File: config.mk
export PLATFORM = ihp-sg13g2
export DESIGN_NAME = ps2_tx_shifter
export DESIGN_NICKNAME = d
export VERILOG_FILES = /design/src/rtl/ps2_pkg.sv /design/src/rtl/ps2_tx_shifter.sv
export SDC_FILE = /design/constraint.sdc
export NUM_CORES = 1
export LEC_CHECK = 0
export BUFFER_PORTS_ARGS = -buffer_cell sg13g2_buf_4
export CAP_MARGIN = 40
export CORE_ASPECT_RATIO = 1.2
export CORE_UTILIZATION = 52
export CTS_BUF_LIST = sg13g2_buf_16
export CTS_CLUSTER_DIAMETER = 50
export DETAILED_ROUTE_END_ITERATION = 6
export GPL_ROUTABILITY_DRIVEN = 1
export GPL_TIMING_DRIVEN = 0
export PLACE_DENSITY_LB_ADDON = 0.2
export SYNTH_ARGS = -nofsm -noshare
export SYNTH_HDL_FRONTEND = slang
export SYNTH_SLANG_ARGS = --single-unit
File: constraint.sdc
create_clock -name clock -period 1.3 [get_ports clock]
set_clock_uncertainty 0.2 [all_clocks]
set_input_delay 0.065 -clock clock [delete_from_list [all_inputs] [get_ports clock]]
set_output_delay 0.065 -clock clock [all_outputs]
set_load 0.01 [all_outputs]
File: src/rtl/ps2_pkg.sv
`default_nettype none
// ============================================================================
// Module   : ps2_pkg
// Brief    : Shared PS/2 definitions: transmit state encoding, keyboard
//            command bytes, default timing constants and a parity helper.
//            Used by both the receive and the transmit shifters.
// Revision : 1.0 - initial release
// ============================================================================
package ps2_pkg;

    // Host-to-device transmit sequencer states
    typedef enum logic [2:0] {
        PS2_TX_IDLE      = 3'd0,
        PS2_TX_INHIBIT   = 3'd1,
        PS2_TX_REQUEST   = 3'd2,
        PS2_TX_DATA      = 3'd3,
        PS2_TX_PARITY    = 3'd4,
        PS2_TX_STOP      = 3'd5,
        PS2_TX_WAIT_IDLE = 3'd6
    } ps2_tx_state_t;

    // Common keyboard commands
    localparam logic [7:0] PS2_CMD_SET_LEDS = 8'hED;
    localparam logic [7:0] PS2_CMD_RESET    = 8'hFF;

    // Default timing at a 12.5 MHz CPU clock: 100 us inhibit, 20 ms timeout
    localparam int PS2_INHIBIT_CYCLES_DEFAULT = 1250;
    localparam int PS2_TIMEOUT_CYCLES_DEFAULT = 250000;

    // Number of data bits in a PS/2 frame
    localparam int PS2_DATA_BITS = 8;

    // PS/2 uses odd parity: the parity bit makes the total count of ones odd
    function automatic logic ps2_odd_parity(input logic [7:0] value);
        return ~^value;
    endfunction

endpackage
`default_nettype wire

File: src/rtl/ps2_tx_shifter.sv
`default_nettype none
// ============================================================================
// Module   : ps2_tx_shifter
// Brief    : PS/2 host-to-device transmitter. A bus write of a command byte
//            starts the request-to-send sequence (clock inhibit, start bit,
//            clock release), then shifts data, parity and stop bits out on
//            falling device clock edges and checks the device ACK. Line
//            drivers are pull-low enables; the tristates live at board level.
// Revision : 1.0 - initial release
// ============================================================================
module ps2_tx_shifter
    import ps2_pkg::*;
#(
    parameter int INHIBIT_CYCLES = PS2_INHIBIT_CYCLES_DEFAULT,
    parameter int TIMEOUT_CYCLES = PS2_TIMEOUT_CYCLES_DEFAULT
) (
    input  logic        clock,
    input  logic        reset,
    input  logic        cs,
    input  logic        write,
    input  logic [31:0] data_in,
    input  logic        edge_found,
    input  logic        ps2_data_sync,
    input  logic        ps2_clock_sync,
    output logic        ps2_clock_oe,
    output logic        ps2_data_oe,
    output logic        transmitting,
    output logic        done,
    output logic        ack_error,
    output logic        timeout_error
);

    // INHIBIT_CYCLES must be at least 1 so the counter has a non-zero width
    localparam int INH_W = $clog2(INHIBIT_CYCLES + 1);
    localparam int TO_W  = $clog2(TIMEOUT_CYCLES + 1);

    localparam logic [INH_W-1:0] INH_LAST    = INH_W'(INHIBIT_CYCLES);
    localparam logic [INH_W-1:0] INH_PRELAST = INH_W'(INHIBIT_CYCLES - 1);
    localparam logic [TO_W-1:0]  TO_LIMIT    = TO_W'(TIMEOUT_CYCLES);
    localparam logic [3:0]       LAST_BIT    = 4'(PS2_DATA_BITS);

    // Registered state
    ps2_tx_state_t    state;
    logic [7:0]       shift;
    logic             parity;
    logic [3:0]       bit_count;
    logic [INH_W-1:0] inhibit_count;
    logic [TO_W-1:0]  timeout_count;
    logic             ack_fail;

    // Next-state values
    ps2_tx_state_t    state_next;
    logic [7:0]       shift_next;
    logic             parity_next;
    logic [3:0]       bit_count_next;
    logic [INH_W-1:0] inhibit_count_next;
    logic [TO_W-1:0]  timeout_count_next;
    logic             ack_fail_next;
    logic             clock_oe_next;
    logic             data_oe_next;
    logic             transmitting_next;
    logic             done_next;
    logic             ack_error_next;
    logic             timeout_error_next;

    logic             write_accept;

    // Only the top byte of the bus word carries the command
    logic             unused_data_bits;
    assign unused_data_bits = ^data_in[23:0];

    assign write_accept = cs & write;

    // State and output registers; reset releases both lines at once
    always_ff @(posedge clock or negedge reset) begin
        if (!reset) begin
            state         <= PS2_TX_IDLE;
            shift         <= '0;
            parity        <= 1'b0;
            bit_count     <= '0;
            inhibit_count <= '0;
            timeout_count <= '0;
            ack_fail      <= 1'b0;
            ps2_clock_oe  <= 1'b0;
            ps2_data_oe   <= 1'b0;
            transmitting  <= 1'b0;
            done          <= 1'b0;
            ack_error     <= 1'b0;
            timeout_error <= 1'b0;
        end else begin
            state         <= state_next;
            shift         <= shift_next;
            parity        <= parity_next;
            bit_count     <= bit_count_next;
            inhibit_count <= inhibit_count_next;
            timeout_count <= timeout_count_next;
            ack_fail      <= ack_fail_next;
            ps2_clock_oe  <= clock_oe_next;
            ps2_data_oe   <= data_oe_next;
            transmitting  <= transmitting_next;
            done          <= done_next;
            ack_error     <= ack_error_next;
            timeout_error <= timeout_error_next;
        end
    end

    // Next-state and next-output logic for the request-to-send sequence
    always_comb begin
        state_next         = state;
        shift_next         = shift;
        parity_next        = parity;
        bit_count_next     = bit_count;
        inhibit_count_next = inhibit_count;
        timeout_count_next = timeout_count;
        ack_fail_next      = ack_fail;
        clock_oe_next      = ps2_clock_oe;
        data_oe_next       = ps2_data_oe;
        done_next          = 1'b0;
        ack_error_next     = ack_error;
        timeout_error_next = timeout_error;

        case (state)
            PS2_TX_IDLE: begin
                clock_oe_next = 1'b0;
                data_oe_next  = 1'b0;
                if (write_accept) begin
                    shift_next         = data_in[31:24];
                    parity_next        = ps2_odd_parity(data_in[31:24]);
                    ack_error_next     = 1'b0;
                    timeout_error_next = 1'b0;
                    ack_fail_next      = 1'b0;
                    bit_count_next     = '0;
                    timeout_count_next = '0;
                    // Counts inhibit cycles starting from 1 on the first one
                    inhibit_count_next = INH_W'(1);
                    clock_oe_next      = 1'b1;
                    // A one-cycle inhibit already needs the start bit
                    data_oe_next       = (INHIBIT_CYCLES <= 1);
                    state_next         = PS2_TX_INHIBIT;
                end
            end

            PS2_TX_INHIBIT: begin
                if (inhibit_count >= INH_LAST) begin
                    // Release the clock while holding the start bit low
                    clock_oe_next      = 1'b0;
                    data_oe_next       = 1'b1;
                    timeout_count_next = TO_W'(1);
                    state_next         = PS2_TX_REQUEST;
                end else begin
                    inhibit_count_next = inhibit_count + INH_W'(1);
                    if (inhibit_count == INH_PRELAST) begin
                        data_oe_next = 1'b1;
                    end
                end
            end

            default: begin
                // REQUEST through WAIT_IDLE: timeout wins over a same-cycle edge
                if (timeout_count >= TO_LIMIT) begin
                    clock_oe_next      = 1'b0;
                    data_oe_next       = 1'b0;
                    timeout_error_next = 1'b1;
                    done_next          = 1'b1;
                    state_next         = PS2_TX_IDLE;
                end else begin
                    timeout_count_next = timeout_count + TO_W'(1);
                    case (state)
                        PS2_TX_REQUEST: begin
                            if (edge_found) begin
                                data_oe_next   = ~shift[0];
                                bit_count_next = 4'd1;
                                state_next     = PS2_TX_DATA;
                            end
                        end
                        PS2_TX_DATA: begin
                            if (edge_found) begin
                                if (bit_count == LAST_BIT) begin
                                    data_oe_next = ~parity;
                                    state_next   = PS2_TX_PARITY;
                                end else begin
                                    data_oe_next   = ~shift[bit_count[2:0]];
                                    bit_count_next = bit_count + 4'd1;
                                end
                            end
                        end
                        PS2_TX_PARITY: begin
                            if (edge_found) begin
                                // Stop bit: let the pull-up drive the line high
                                data_oe_next = 1'b0;
                                state_next   = PS2_TX_STOP;
                            end
                        end
                        PS2_TX_STOP: begin
                            if (edge_found) begin
                                // Device ACKs by holding data low at this edge
                                ack_fail_next = ps2_data_sync;
                                state_next    = PS2_TX_WAIT_IDLE;
                            end
                        end
                        PS2_TX_WAIT_IDLE: begin
                            if (ps2_clock_sync && ps2_data_sync) begin
                                ack_error_next = ack_fail;
                                done_next      = 1'b1;
                                clock_oe_next  = 1'b0;
                                data_oe_next   = 1'b0;
                                state_next     = PS2_TX_IDLE;
                            end
                        end
                        default: begin
                            clock_oe_next = 1'b0;
                            data_oe_next  = 1'b0;
                            state_next    = PS2_TX_IDLE;
                        end
                    endcase
                end
            end
        endcase

        transmitting_next = (state_next != PS2_TX_IDLE);
    end

endmodule
`default_nettype wire

* After elaboration in Yosys (flattened, before gate mapping) *
Index checks and enable logic that the tools add are counted.

storage, ports and cells
  output and inout bits = 6
  register bits = 52
  word-level logic and storage cells = 126
  input port bits = 39

cells by class
  reductions and logical operators = 22
  $add $sub $neg = 3
  mux-type cells = 57
  magnitude comparators = 3
  equal/unequal tests = 23
  bitwise logic cells = 5

operators by type and width
  cell                   number
  $mux 18                3
  $pmux 18 s2            1
  $mux 3                 9
  $mux 1                 24
  $mux 11                2
  $pmux 11 s2            1
  $mux 4                 5
  $ne 5x3->1 const B     4
  $add 18x1->18 const B  1
  $ge 18x18->1 const B   1
  $pmux 4 s2             2
  $pmux 3 s5             1
  $pmux 1 s2             6
  $reduce_and 3->1       4
  $reduce_bool 2->1      6
  $add 11x1->11 const B  1
  $eq 11x11->1 const B   1
  $ge 11x11->1 const B   1
  $reduce_and 5->1       2
  $eq 3x3->1 const B     3
  $ne 3x2->1 const B     3
  $reduce_xnor 8->1      1
  $reduce_and 7->1       1
  $eq 3x2->1 const B     2
  other kinds (22)       28

* Longest topological paths before layout *
Gate-level depths: netlist of run 1.

  word-level depth = 8
  gate-level depth with buffers = 9
  depth with buffers taken out = 6

* Worst setup path after synthesis of run 1 *
Ideal clock, no wire load.

  path type = register -> register
  start point = reg timeout_count[0]
  end point = reg timeout_count[15]
  path slack = -49 ps
  buffers on the path = 1
  required time = 980 ps
  clock period less this slack = 1349 ps
  data arrival time = 1029 ps
  cell stages (with the launch flop) = 8
  setup time = 120 ps
  path through = dfrbpq_1 and2_2 nand4_1 or2_1 buf_4 nor4_1 xnor2_1 nor2_1

between the ends
  longest elaborated chain between the ends = 3
  elaborated cells between the ends (all ways) = 6
  those cells by class = 1 x add/sub; 1 x order compare; 1 x eq/ne; 2 x mux; 1 x reduce/logical

RTL lines
  item                                                    line                                          RTL
  from (decl)                                             ps2_tx_shifter.sv:48                          logic [TO_W-1:0] timeout_count;
  from (signal assigned)                                  ps2_tx_shifter.sv:96                          timeout_count <= timeout_count_next;
  $add 18x1->18 / $ge 18x18->1 (equally long branches)    ps2_tx_shifter.sv:167, ps2_tx_shifter.sv:160
  $mux 18 / $ne 3x1->1 (equally long branches)            n/a
  $pmux 18 s2 / $reduce_and 3->1 (equally long branches)  n/a

Parallel ways exist; a longest one is shown, timed or not. The select of a mux whose other input is x is not followed.
A chain may end at the register's enable or synchronous reset.

* Final worst setup path of run 1 *
  start point = reg timeout_count[11]
  end point = reg timeout_count[17]

Same word-level chain as after synthesis.

==> results of run 1 <==
==> final timing paths <==
path                              startpoint           endpoint  slack (ps)  depth (start not counted)
max                        timeout_count[11]  timeout_count[17]        -140                          7
min                                       cs   inhibit_count[0]          50                          5
max reg2reg                timeout_count[11]  timeout_count[17]        -140                          7
min reg2reg                        ack_error          ack_error         100                          2
max in group asynchronous              reset   inhibit_count[0]         510                          3
min in group asynchronous              reset      timeout_error          80                          2
==> layer usage <==
layer / share of wire / wire length [um]
Metal3: 0.37 / 4130
Metal4: 0.070 / 787
Metal5: 0 / 0
Metal2: 0.56 / 6260
==> flip-flops by register name, summed over array words and instances (netlist names) <==
signal and cells:
ack_error 1, ack_fail 1, bit_count 4, done 1, inhibit_count 11, parity 1, ps2_clock_oe 1, ps2_data_oe 1
shift 8, state 3, timeout_count 18, timeout_error 1, transmitting 1
==> repair_timing <==
item	CTS	global route
hold endpoints to repair	11	0
endpoints found under the setup margin	50	46
hold buffers	10	0
resized for setup	88	37
setup buffers	35	17
pin swaps	40	31
==> cells in the mapped netlist, types with 3 or more instances <==
master / n
nor4_2: 3
nor3_1: 13
mux2_1: 11
o21ai_1: 22
nor2_1: 39
nand2b_1: 12
nand2_1: 24
and2_1: 8
a21o_1: 3
dfrbpq_1: 52
nor4_1: 4
nand3_1: 14
buf_2: 6
inv_1: 8
a21oi_1: 24
nor2b_1: 4
xnor2_1: 21
or2_1: 4
xor2_1: 8
buf_1: 8
nand4_1: 4
==> worst reg2reg max path, stage by stage, from the launching register on <==
cell and delay (ps):
dfrbpq_2 180, nor4_2 150, nor2b_2 160, a21oi_2 110, buf_8 110, nor4_2 200
a21oi_1 110, nor2_1 80
==> cells in the final DEF, fill, tap and decap left out, types with 3 or more instances in the layout <==
cell type      synthesis  routed
mux2_1                11      11
buf_2                  6      12
xnor2_1               21      21
dfrbpq_2               0      20
inv_1                  8      12
nand2_1               24      14
nand4_1                4       4
dlygate4sd3_1          0      10
nand2_2                0      10
nor2_2                 1       6
nand3_1               14      14
dfrbpq_1              52      32
buf_4                  2      23
buf_16                 0      15
nand2b_1              12      11
nor4_2                 3       7
nor2_1                39      34
a21oi_1               24      16
buf_1                  8      48
buf_8                  0      16
and2_1                 8       8
or2_1                  4       3
nor3_1                13       4
a21oi_2                2      10
nor3_2                 1      10
o21ai_1               22      22
xor2_1                 8       8
==> through the flow <==
step	hold WS, ps	power (mW)	setup WS, ps	instance area [sq um]
after global routing	50.6	7.01	-223	7330
after CTS	15.6	6.47	-79.5	6990
after detailed placement	65.5	4.72	-514	5640
after global placement	62.9	4.65	-208	5490
final	51.0	6.70	-137	7330
after floorplan	-38.0	4.33	-22.7	5200
==> area by class of cell <==
class	count	area, sq um	share of cell area
Multi-Input combinational cell	234	2670	0.364
Clock buffer	9	408	0.0557
Sequential cell	52	2580	0.352
Buffer	14	249	0.0339
Inverter	8	43.5	0.00594
Clock inverter	4	21.8	0.00297
Timing Repair Buffer	101	1360	0.185
==> report_power, final <==
group	switching [mW]	internal, mW
combinational	0.786	0.949
sequential	0.369	3.11
clock	0.473	1.01
==> kinds of logic after synthesis <==
| group | synth area share |
|---|---|
| buffers and inverters | 0.0357 |
| flip-flops | 0.492 |
| AO/OA/AOI/OAI | 0.101 |
| multiplexers | 0.0533 |
| XOR/XNOR | 0.0813 |
| AND/OR/NAND/NOR | 0.237 |
==> impl_metrics.json, run 1 <==
{
  "clkSlewWorstSetupHoldPaths_ps": 20,
  "h-tree-depth": 3,
  "grt_overflow": 0,
  "synth-seq-area-share": 0.492,
  "utilization": 0.764,
  "grt_antenna_before_repair": 0,
  "crit_path_end_kind": "flip-flop",
  "vias": 2650,
  "clk_latency_ps": 160,
  "fin_crit_ps": 1440,
  "rsz0062_at_grt": "yes",
  "synth_top_area_cell": "dfrbpq_1",
  "netlist_instances": 310,
  "io_buffers": 20,
  "tns_ps": -2130,
  "ys_ff_latch": 52,
  "grt_max_degree": 9,
  "dp_cells": 351,
  "ant_nets": 0,
  "fin_crit_sh": 1.11,
  "grtUsagemetal3": 0.113,
  "setup_viol": 34,
  "slew_viol_final": 0,
  "coreArea_sq_um": 9600,
  "p_per_area_nw_per_um2": 914,
  "p_leak_nw": 215,
  "worst_slack_ps": -137,
  "numCtsBuffers": 9,
  "via_per_inst": 6.28,
  "yosys_warnings": 1,
  "start_util": 0.539,
  "drtPass1Iterations": 4,
  "hold_violations": 0,
  "area_growth_pct": 41.6,
  "globalRouteTotalUtil": 0.0839,
  "clockBufferDepth": 2,
  "slew_headroom": 0.895,
  "status": "complete, but fails checks",
  "vdd_drop_max_mv": 18.0,
  "drv_fanout": 0,
  "gp_congestion": 0.500,
  "die-area_sq_um": 18200,
  "ys_types": 33,
  "yosys-top-cells-area": "dfrbpq_1 49%, xnor2_1 5.9%, nor2_1 5.5%, a21oi_1 4.2%, mux2_1 3.9%",
  "syn_nets": 349,
  "hp-class": "input pin to flip-flop",
  "initialDrtViolationCount": 248,
  "crit_chain": "nor4_2, nor2b_2, a21oi_2, buf_8, nor4_2, a21oi_1, nor2_1",
  "synth_area_sq_um": 5180,
  "crit_type": "flip-flop to flip-flop",
  "drt-total-wl_mm": 11.2,
  "drc": 0,
  "synth_top_area_frac": 0.492,
  "cts_tree": "done",
  "cp.arrival_ps": 1270,
  "violations": "negative setup slack",
  "fmax_mhz": 696,
  "worstPathRequired_ps": 1130,
  "rows": 28,
  "syn_avg_cell_area_sq_um": 16.7,
  "grt_pass1_vias": 2581,
  "top_usage_layer": "Metal2",
  "top_level_ports": 45,
  "critPathLaunchType": "flip-flop",
  "globalRoutemetal4Util": 0.00228,
  "crit_top_cell": "nor4_2",
  "worst-path-max-fanout": 4,
  "place_hpwl_mm": 6.72,
  "wire_per_inst_um": 26.5,
  "cpLargestDelayFamily": "simple AND/OR/NAND/NOR gates",
  "clock_sinks": 52,
  "nWellTaps": 0,
  "cp_num_buf_inv": 1,
  "crit_path_top_delay_cell": "nor4_2",
  "n_antenna_cell": 0,
  "synthFlopType": "dfrbpq_1",
  "grt_pass1_wl_mm": 16.9,
  "n_fill_cell": 371,
  "drive_above_1_share": 0.322,
  "nNetsFinal": 459,
  "maxCapViolCount": 0,
  "dieWidth_um": 126,
  "die_h_um": 144,
  "tightest_slew_ps": 263,
  "max_stage_delay_ps": 200,
  "use_metal2": 0.234,
  "fin_cells": 422,
  "cts_root_buf": "buf_16"
}
No activity file was read; power rests on OpenSTA's default activity.
==> inputs of run 2 (changes only) <==
--- a/config.mk
+++ b/config.mk
@@ -8,8 +8,8 @@
 export BUFFER_PORTS_ARGS = -buffer_cell sg13g2_buf_4
 export CAP_MARGIN = 40
 export CORE_ASPECT_RATIO = 1.2
-export CORE_UTILIZATION = 52
-export CTS_BUF_LIST = sg13g2_buf_16
+export CORE_UTILIZATION = 53
+export CTS_BUF_LIST = sg13g2_buf_4 sg13g2_buf_8
 export CTS_CLUSTER_DIAMETER = 50
 export DETAILED_ROUTE_END_ITERATION = 6
 export GPL_ROUTABILITY_DRIVEN = 1
==> run 2 against run 1 <==
Compared with the run above:
- final cell count increased by 4.7%
- highest routed layer is now Metal5
- routed wire length decreased by 4.2%
- flip-flop and latch count unchanged
- maximum frequency increased by 0.15%
- critical path type unchanged
- the run still ends with negative setup slack unresolved
- first-iteration DRC count decreased by 29%
==> impl_metrics.json, run 2 (synthesized netlist as in run 1, its figures left out) <==
{
  "status": "complete, but fails checks",
  "violations": "negative setup slack",
  "largest_register_ffs": 18,
  "nNetsFinal": 479,
  "drv_fanout": 0,
  "drive_above_1_share": 0.278,
  "numCtsBuffers": 9,
  "via_per_inst": 5.94,
  "cp.arrival_ps": 1340,
  "fin_cells": 442,
  "clk_latency_ps": 240,
  "cpLargestDelayFamily": "simple AND/OR/NAND/NOR gates",
  "multi_input_area_sq_um": 2610,
  "crit_top_cell": "a21oi_2",
  "seq_area_sq_um": 2580,
  "initialDrtViolationCount": 175,
  "grt_pass1_wl_mm": 16.1,
  "globalRouteTotalUtil": 0.0816,
  "crit_start": "timeout_count[9]",
  "rows": 28,
  "fin_crit_sh": 1.10,
  "drtPass1Iterations": 4,
  "utilization": 0.737,
  "hp-class": "input pin to flip-flop",
  "worstPathRequired_ps": 1210,
  "dieWidth_um": 125,
  "n_fill_cell": 420,
  "reg2reg_to": "timeout_count[5]",
  "grt_max_degree": 9,
  "h-tree-depth": 3,
  "die_h_um": 143,
  "internal-power_mw": 4.31,
  "swShare": 0.261,
  "crit_type": "flip-flop to flip-flop",
  "worstHoldStart": "ps2_clock_sync",
  "p_seq_frac": 0.593,
  "nWellTaps": 0,
  "critPathLaunchType": "flip-flop",
  "worst-path-max-fanout": 7,
  "pre_cts_ws_ps": -495,
  "switchingPower_mw": 1.52,
  "drt-total-wl_mm": 10.7,
  "crit_path_end_kind": "flip-flop",
  "max_stage_delay_ps": 200,
  "reg2regPathDepth": 8,
  "grt_antenna_before_repair": 0,
  "coreArea_sq_um": 9500,
  "mostFrequentLayoutCells": "67 x buf_1, 35 x nor2_1, 33 x buf_4",
  "cts_tree": "done",
  "power_frac_comb": 0.301,
  "dp_cells": 351,
  "p_leak_nw": 210,
  "fin_crit_ps": 1430,
  "cp_num_buf_inv": 2,
  "clkSlewWorstSetupHoldPaths_ps": 50,
  "start_util": 0.545,
  "crit_chain": "nor4_2, nor2b_2, a21oi_2, buf_2, buf_8, nor3_2, a21oi_2, o21ai_1",
  "place_hpwl_mm": 6.97,
  "die-area_sq_um": 17900,
  "ant_nets": 0,
  "gp_congestion": 0.474,
  "wire_per_inst_um": 24.2,
  "slew_viol_final": 0,
  "path_depth": 8,
  "drc": 0,
  "vias": 2627,
  "top_register": "timeout_count",
  "power_frac_clock": 0.106,
  "n_antenna_cell": 0,
  "maxCapViolCount": 0,
  "area_growth_pct": 35.2,
  "fmax_mhz": 697,
  "final_common_cell": "buf_1",
  "rsz0062_at_grt": "yes",
  "vdd_drop_max_mv": 8.04,
  "hold_violations": 0,
  "crit_end": "timeout_count[5]",
  "slew_headroom": 0.899,
  "reg2reg_from": "timeout_count[9]",
  "worst_slack_ps": -135,
  "io_buffers": 20,
  "r2r_slack_ps": -130,
  "setup_viol": 33,
  "crit_path_top_delay_cell": "dfrbpq_2",
  "grt_pass1_vias": 2577,
  "grt_overflow": 0,
  "cts_root_buf": "buf_4",
  "p_per_area_nw_per_um2": 833,
  "tightest_slew_ps": 252,
  "clockBufferDepth": 2,
  "top_level_ports": 45,
  "clock_sinks": 52,
  "reg_top3": "timeout_count: 18 flops, inhibit_count: 11 flops, shift: 8 flops"
}
-- run 2: changes by cell type in the layout (fill, tap and decap cells not counted), sizes merged --
cell,delta
buf,+18
dlygate4sd3,+2
-- run 2: layout make-up --
| cell class | instances | area share |
|---|---|---|
| Multi-Input combinational cell | 234 | 0.373 |
| Sequential cell | 52 | 0.369 |
| Timing Repair Buffer | 121 | 0.200 |
| Buffer | 14 | 0.0301 |
| Clock buffer | 9 | 0.0187 |
| Inverter | 8 | 0.00622 |
| Clock inverter | 4 | 0.00311 |
-- run 2: worst min path at each step --
stage / to / slack, ps / cells past startpoint
after detailed placement: ack_fail / 60 / 2
after global placement: ack_fail / 60 / 2
after floorplan: ack_error / -40 / 0
final: ack_error / 40 / 6
after global routing: ack_error / 40 / 6
after CTS: shift[0] / 10 / 5
-- run 2: power groups by stage --
stage	sequential [mW]	clock (mW)	combinational [mW]
global placement	3.44	0	1.21
floorplan	3.35	0	0.976
global route	3.51	0.695	1.92
detailed placement	3.46	0	1.28
CTS	3.46	0.627	1.49
finish	3.45	0.620	1.75
-- run 2: what timing repair did --
item | in CTS | in global routing
hold buffers | 12 | 0
endpoints found under the setup margin | 50 | 47
setup buffers | 37 | 31
pin swaps | 34 | 27
gates resized for setup | 72 | 28
hold endpoints to repair | 18 | 0
-- run 2: stage by stage --
step	hold WS, ps	setup TNS (ps)	cell area (sq um)	total power [mW]
2_1_floorplan	-38.0	-45.4	5200	4.33
3_3_place_gp	62.2	-4850	5490	4.65
3_5_place_dp	63.2	-15340	5640	4.73
4_1_cts	10.5	-1630	6610	5.58
5_1_grt	43.5	-5110	7000	6.12
6_report	40.3	-2640	7000	5.83
-- run 2: worst register-to-register path: cells and delay by family, from the launching register on --
family                 cells  stage delay (ps)
AOI/OAI and AO/OA          3              260
buffers and inverters      2              210
DFF                        1              200
and+or+nand+nor            3              440
-- run 2: per-layer routing --
metal   global-route usage  vias up  wire length [um]
Metal2               0.237     1163              6240
Metal1                   -     1363                 -
Metal5                   0        -                23
Metal3               0.107       99              3830
Metal4             0.00220        2               611
==> inputs of run 3 (changes only) <==
--- a/config.mk
+++ b/config.mk
@@ -15,6 +15,7 @@
 export GPL_ROUTABILITY_DRIVEN = 1
 export GPL_TIMING_DRIVEN = 0
 export PLACE_DENSITY_LB_ADDON = 0.2
+export RECOVER_POWER = 50
 export SYNTH_ARGS = -nofsm -noshare
 export SYNTH_HDL_FRONTEND = slang
 export SYNTH_SLANG_ARGS = --single-unit
==> run 3 against run 2 <==
Compared with the run above:
- the flow still finishes with violations (negative setup slack)
- sequential share of layout area barely moved
- combinational power barely moved
- maximum frequency barely moved
- largest cell class unchanged
==> impl_metrics.json, run 3 (synthesized netlist as in run 1, its figures left out) <==
{
  "status": "complete, but fails checks",
  "violations": "negative setup slack",
  "clockBufferDepth": 2,
  "n_antenna_cell": 0,
  "timing.hold.ws_ps": 38.7,
  "n_fill_cell": 421,
  "cp.arrival_ps": 1340,
  "worst-path-max-fanout": 7,
  "vdd_drop_max_mv": 8.03,
  "reg2reg_from": "timeout_count[9]",
  "fin_crit_sh": 1.10,
  "crit_type": "flip-flop to flip-flop",
  "clock_sinks": 52,
  "grt_pass1_wl_mm": 16.1,
  "fin_crit_ps": 1430,
  "area_growth_pct": 35.0,
  "worst_slack_ps": -135,
  "ant_nets": 0,
  "clk_latency_ps": 240,
  "dieWidth_um": 125,
  "worstPathRequired_ps": 1210,
  "setup_viol": 33,
  "crit_path_end_kind": "flip-flop",
  "nNetsFinal": 479,
  "top_level_ports": 45,
  "pre_cts_ws_ps": -495,
  "clkSlewWorstSetupHoldPaths_ps": 60,
  "coreArea_sq_um": 9500,
  "grt_max_degree": 9,
  "rsz0062_at_grt": "yes",
  "die-area_sq_um": 17900,
  "multi_input_area_sq_um": 2610,
  "final_area_sq_um": 6990,
  "critPathLaunchType": "flip-flop",
  "grt_antenna_before_repair": 0,
  "min_to": "ack_error",
  "tightest_slew_ps": 253,
  "p_leak_nw": 210,
  "top_register": "timeout_count",
  "r2r_slack_ps": -130,
  "hold_violations": 0,
  "dpl-instance-area_sq_um": 5640,
  "drtPass1Iterations": 4,
  "wire_per_inst_um": 24.2,
  "slew_viol_final": 0,
  "globalRouteTotalUtil": 0.0816,
  "mostFrequentLayoutCells": "68 x buf_1, 35 x nor2_1, 32 x buf_4, 32 x dfrbpq_1, 22 x o21ai_1",
  "reg_top3": "timeout_count: 18 flops, inhibit_count: 11 flops, shift: 8 flops",
  "hp-class": "input pin to flip-flop",
  "h-tree-depth": 3,
  "utilization": 0.736,
  "grt_overflow": 0,
  "io_buffers": 20,
  "fmax_mhz": 697,
  "die_h_um": 143,
  "worstHoldStart": "ps2_clock_sync",
  "grt_pass1_vias": 2577,
  "largest_register_ffs": 18,
  "place_hpwl_mm": 6.97,
  "numCtsBuffers": 9,
  "cts_root_buf": "buf_4",
  "drv_fanout": 0,
  "vias": 2634,
  "gp_congestion": 0.474,
  "maxCapViolCount": 0,
  "rows": 28,
  "drive_above_1_share": 0.276,
  "power_mw": 5.83,
  "reg2reg_to": "timeout_count[5]",
  "min_path_cells": 6,
  "initialDrtViolationCount": 175,
  "final_common_cell": "buf_1",
  "drt-total-wl_mm": 10.7,
  "p_per_area_nw_per_um2": 834,
  "via_per_inst": 5.96,
  "seq_area_sq_um": 2580,
  "nWellTaps": 0,
  "reg2regPathDepth": 8,
  "drc": 0,
  "start_util": 0.545,
  "slew_headroom": 0.899,
  "cts_tree": "done"
}
-- run 3: cell types whose count changed in the layout (fill, tap and decap cells not counted) --
cell / before / now
buf_1: 67 / 68
buf_4: 33 / 32
-- run 3: timing repair --
item,in CTS,in global routing
endpoints found under the setup margin,50,47
pin swaps,34,27
setup buffers,37,31
endpoints found under the hold margin,18,0
hold buffers,12,0
gates cloned,0,0
gates resized for setup,72,28
-- run 3: worst max path at each step --
| stage | from | slack, ps | depth (start not counted) | to |
|---|---|---|---|---|
| 6_report | timeout_count[9] | -130 | 8 | timeout_count[5] |
| 5_1_grt | state[0] | -230 | 7 | inhibit_count[7] |
| 4_1_cts | timeout_count[9] | -100 | 8 | timeout_count[10] |
| 3_5_place_dp | state[1] | -500 | 10 | timeout_count[4] |
| 3_3_place_gp | timeout_count[8] | -210 | 7 | bit_count[3] |
| 2_1_floorplan | timeout_count[0] | -20 | 7 | timeout_count[15] |
-- run 3: critical path, stage by stage (launching register included) --
cell and delay [ps]:
dfrbpq_2 200, nor4_2 160, nor2b_2 150, a21oi_2 100, buf_2 120, buf_8 90, nor3_2 130, a21oi_2 60
o21ai_1 100
-- run 3: layout make-up --
type                            count  share of cell area
Inverter                            8             0.00623
Multi-Input combinational cell    234               0.373
Clock buffer                        9              0.0187
Timing Repair Buffer              121               0.199
Sequential cell                    52               0.369
Buffer                             14              0.0301
Clock inverter                      4             0.00311
-- run 3: layer usage --
layer / global-route usage / wire [um] / vias to the layer above / share of wire
Metal2: 0.237 / 6290 / 1169 / 0.59
Metal3: 0.107 / 3810 / 98 / 0.36
Metal5: 0 / 37 / - / 0.0035
Metal1: - / - / 1363 / -
Metal4: 0.00220 / 572 / 4 / 0.053
-- run 3: power breakdown --
group	internal (mW)	total, mW	switching, mW
clock network	0.265	0.622	0.357
logic	0.947	1.76	0.808
registers	3.10	3.45	0.357
total	4.31	5.83	1.52
-- run 3: per-stage QoR --
step,setup TNS [ps],cells
CTS,-1630,411
global placement,-4850,330
global route,-5110,442
floorplan,-45.4,310
finish,-2660,442
detailed placement,-15340,351
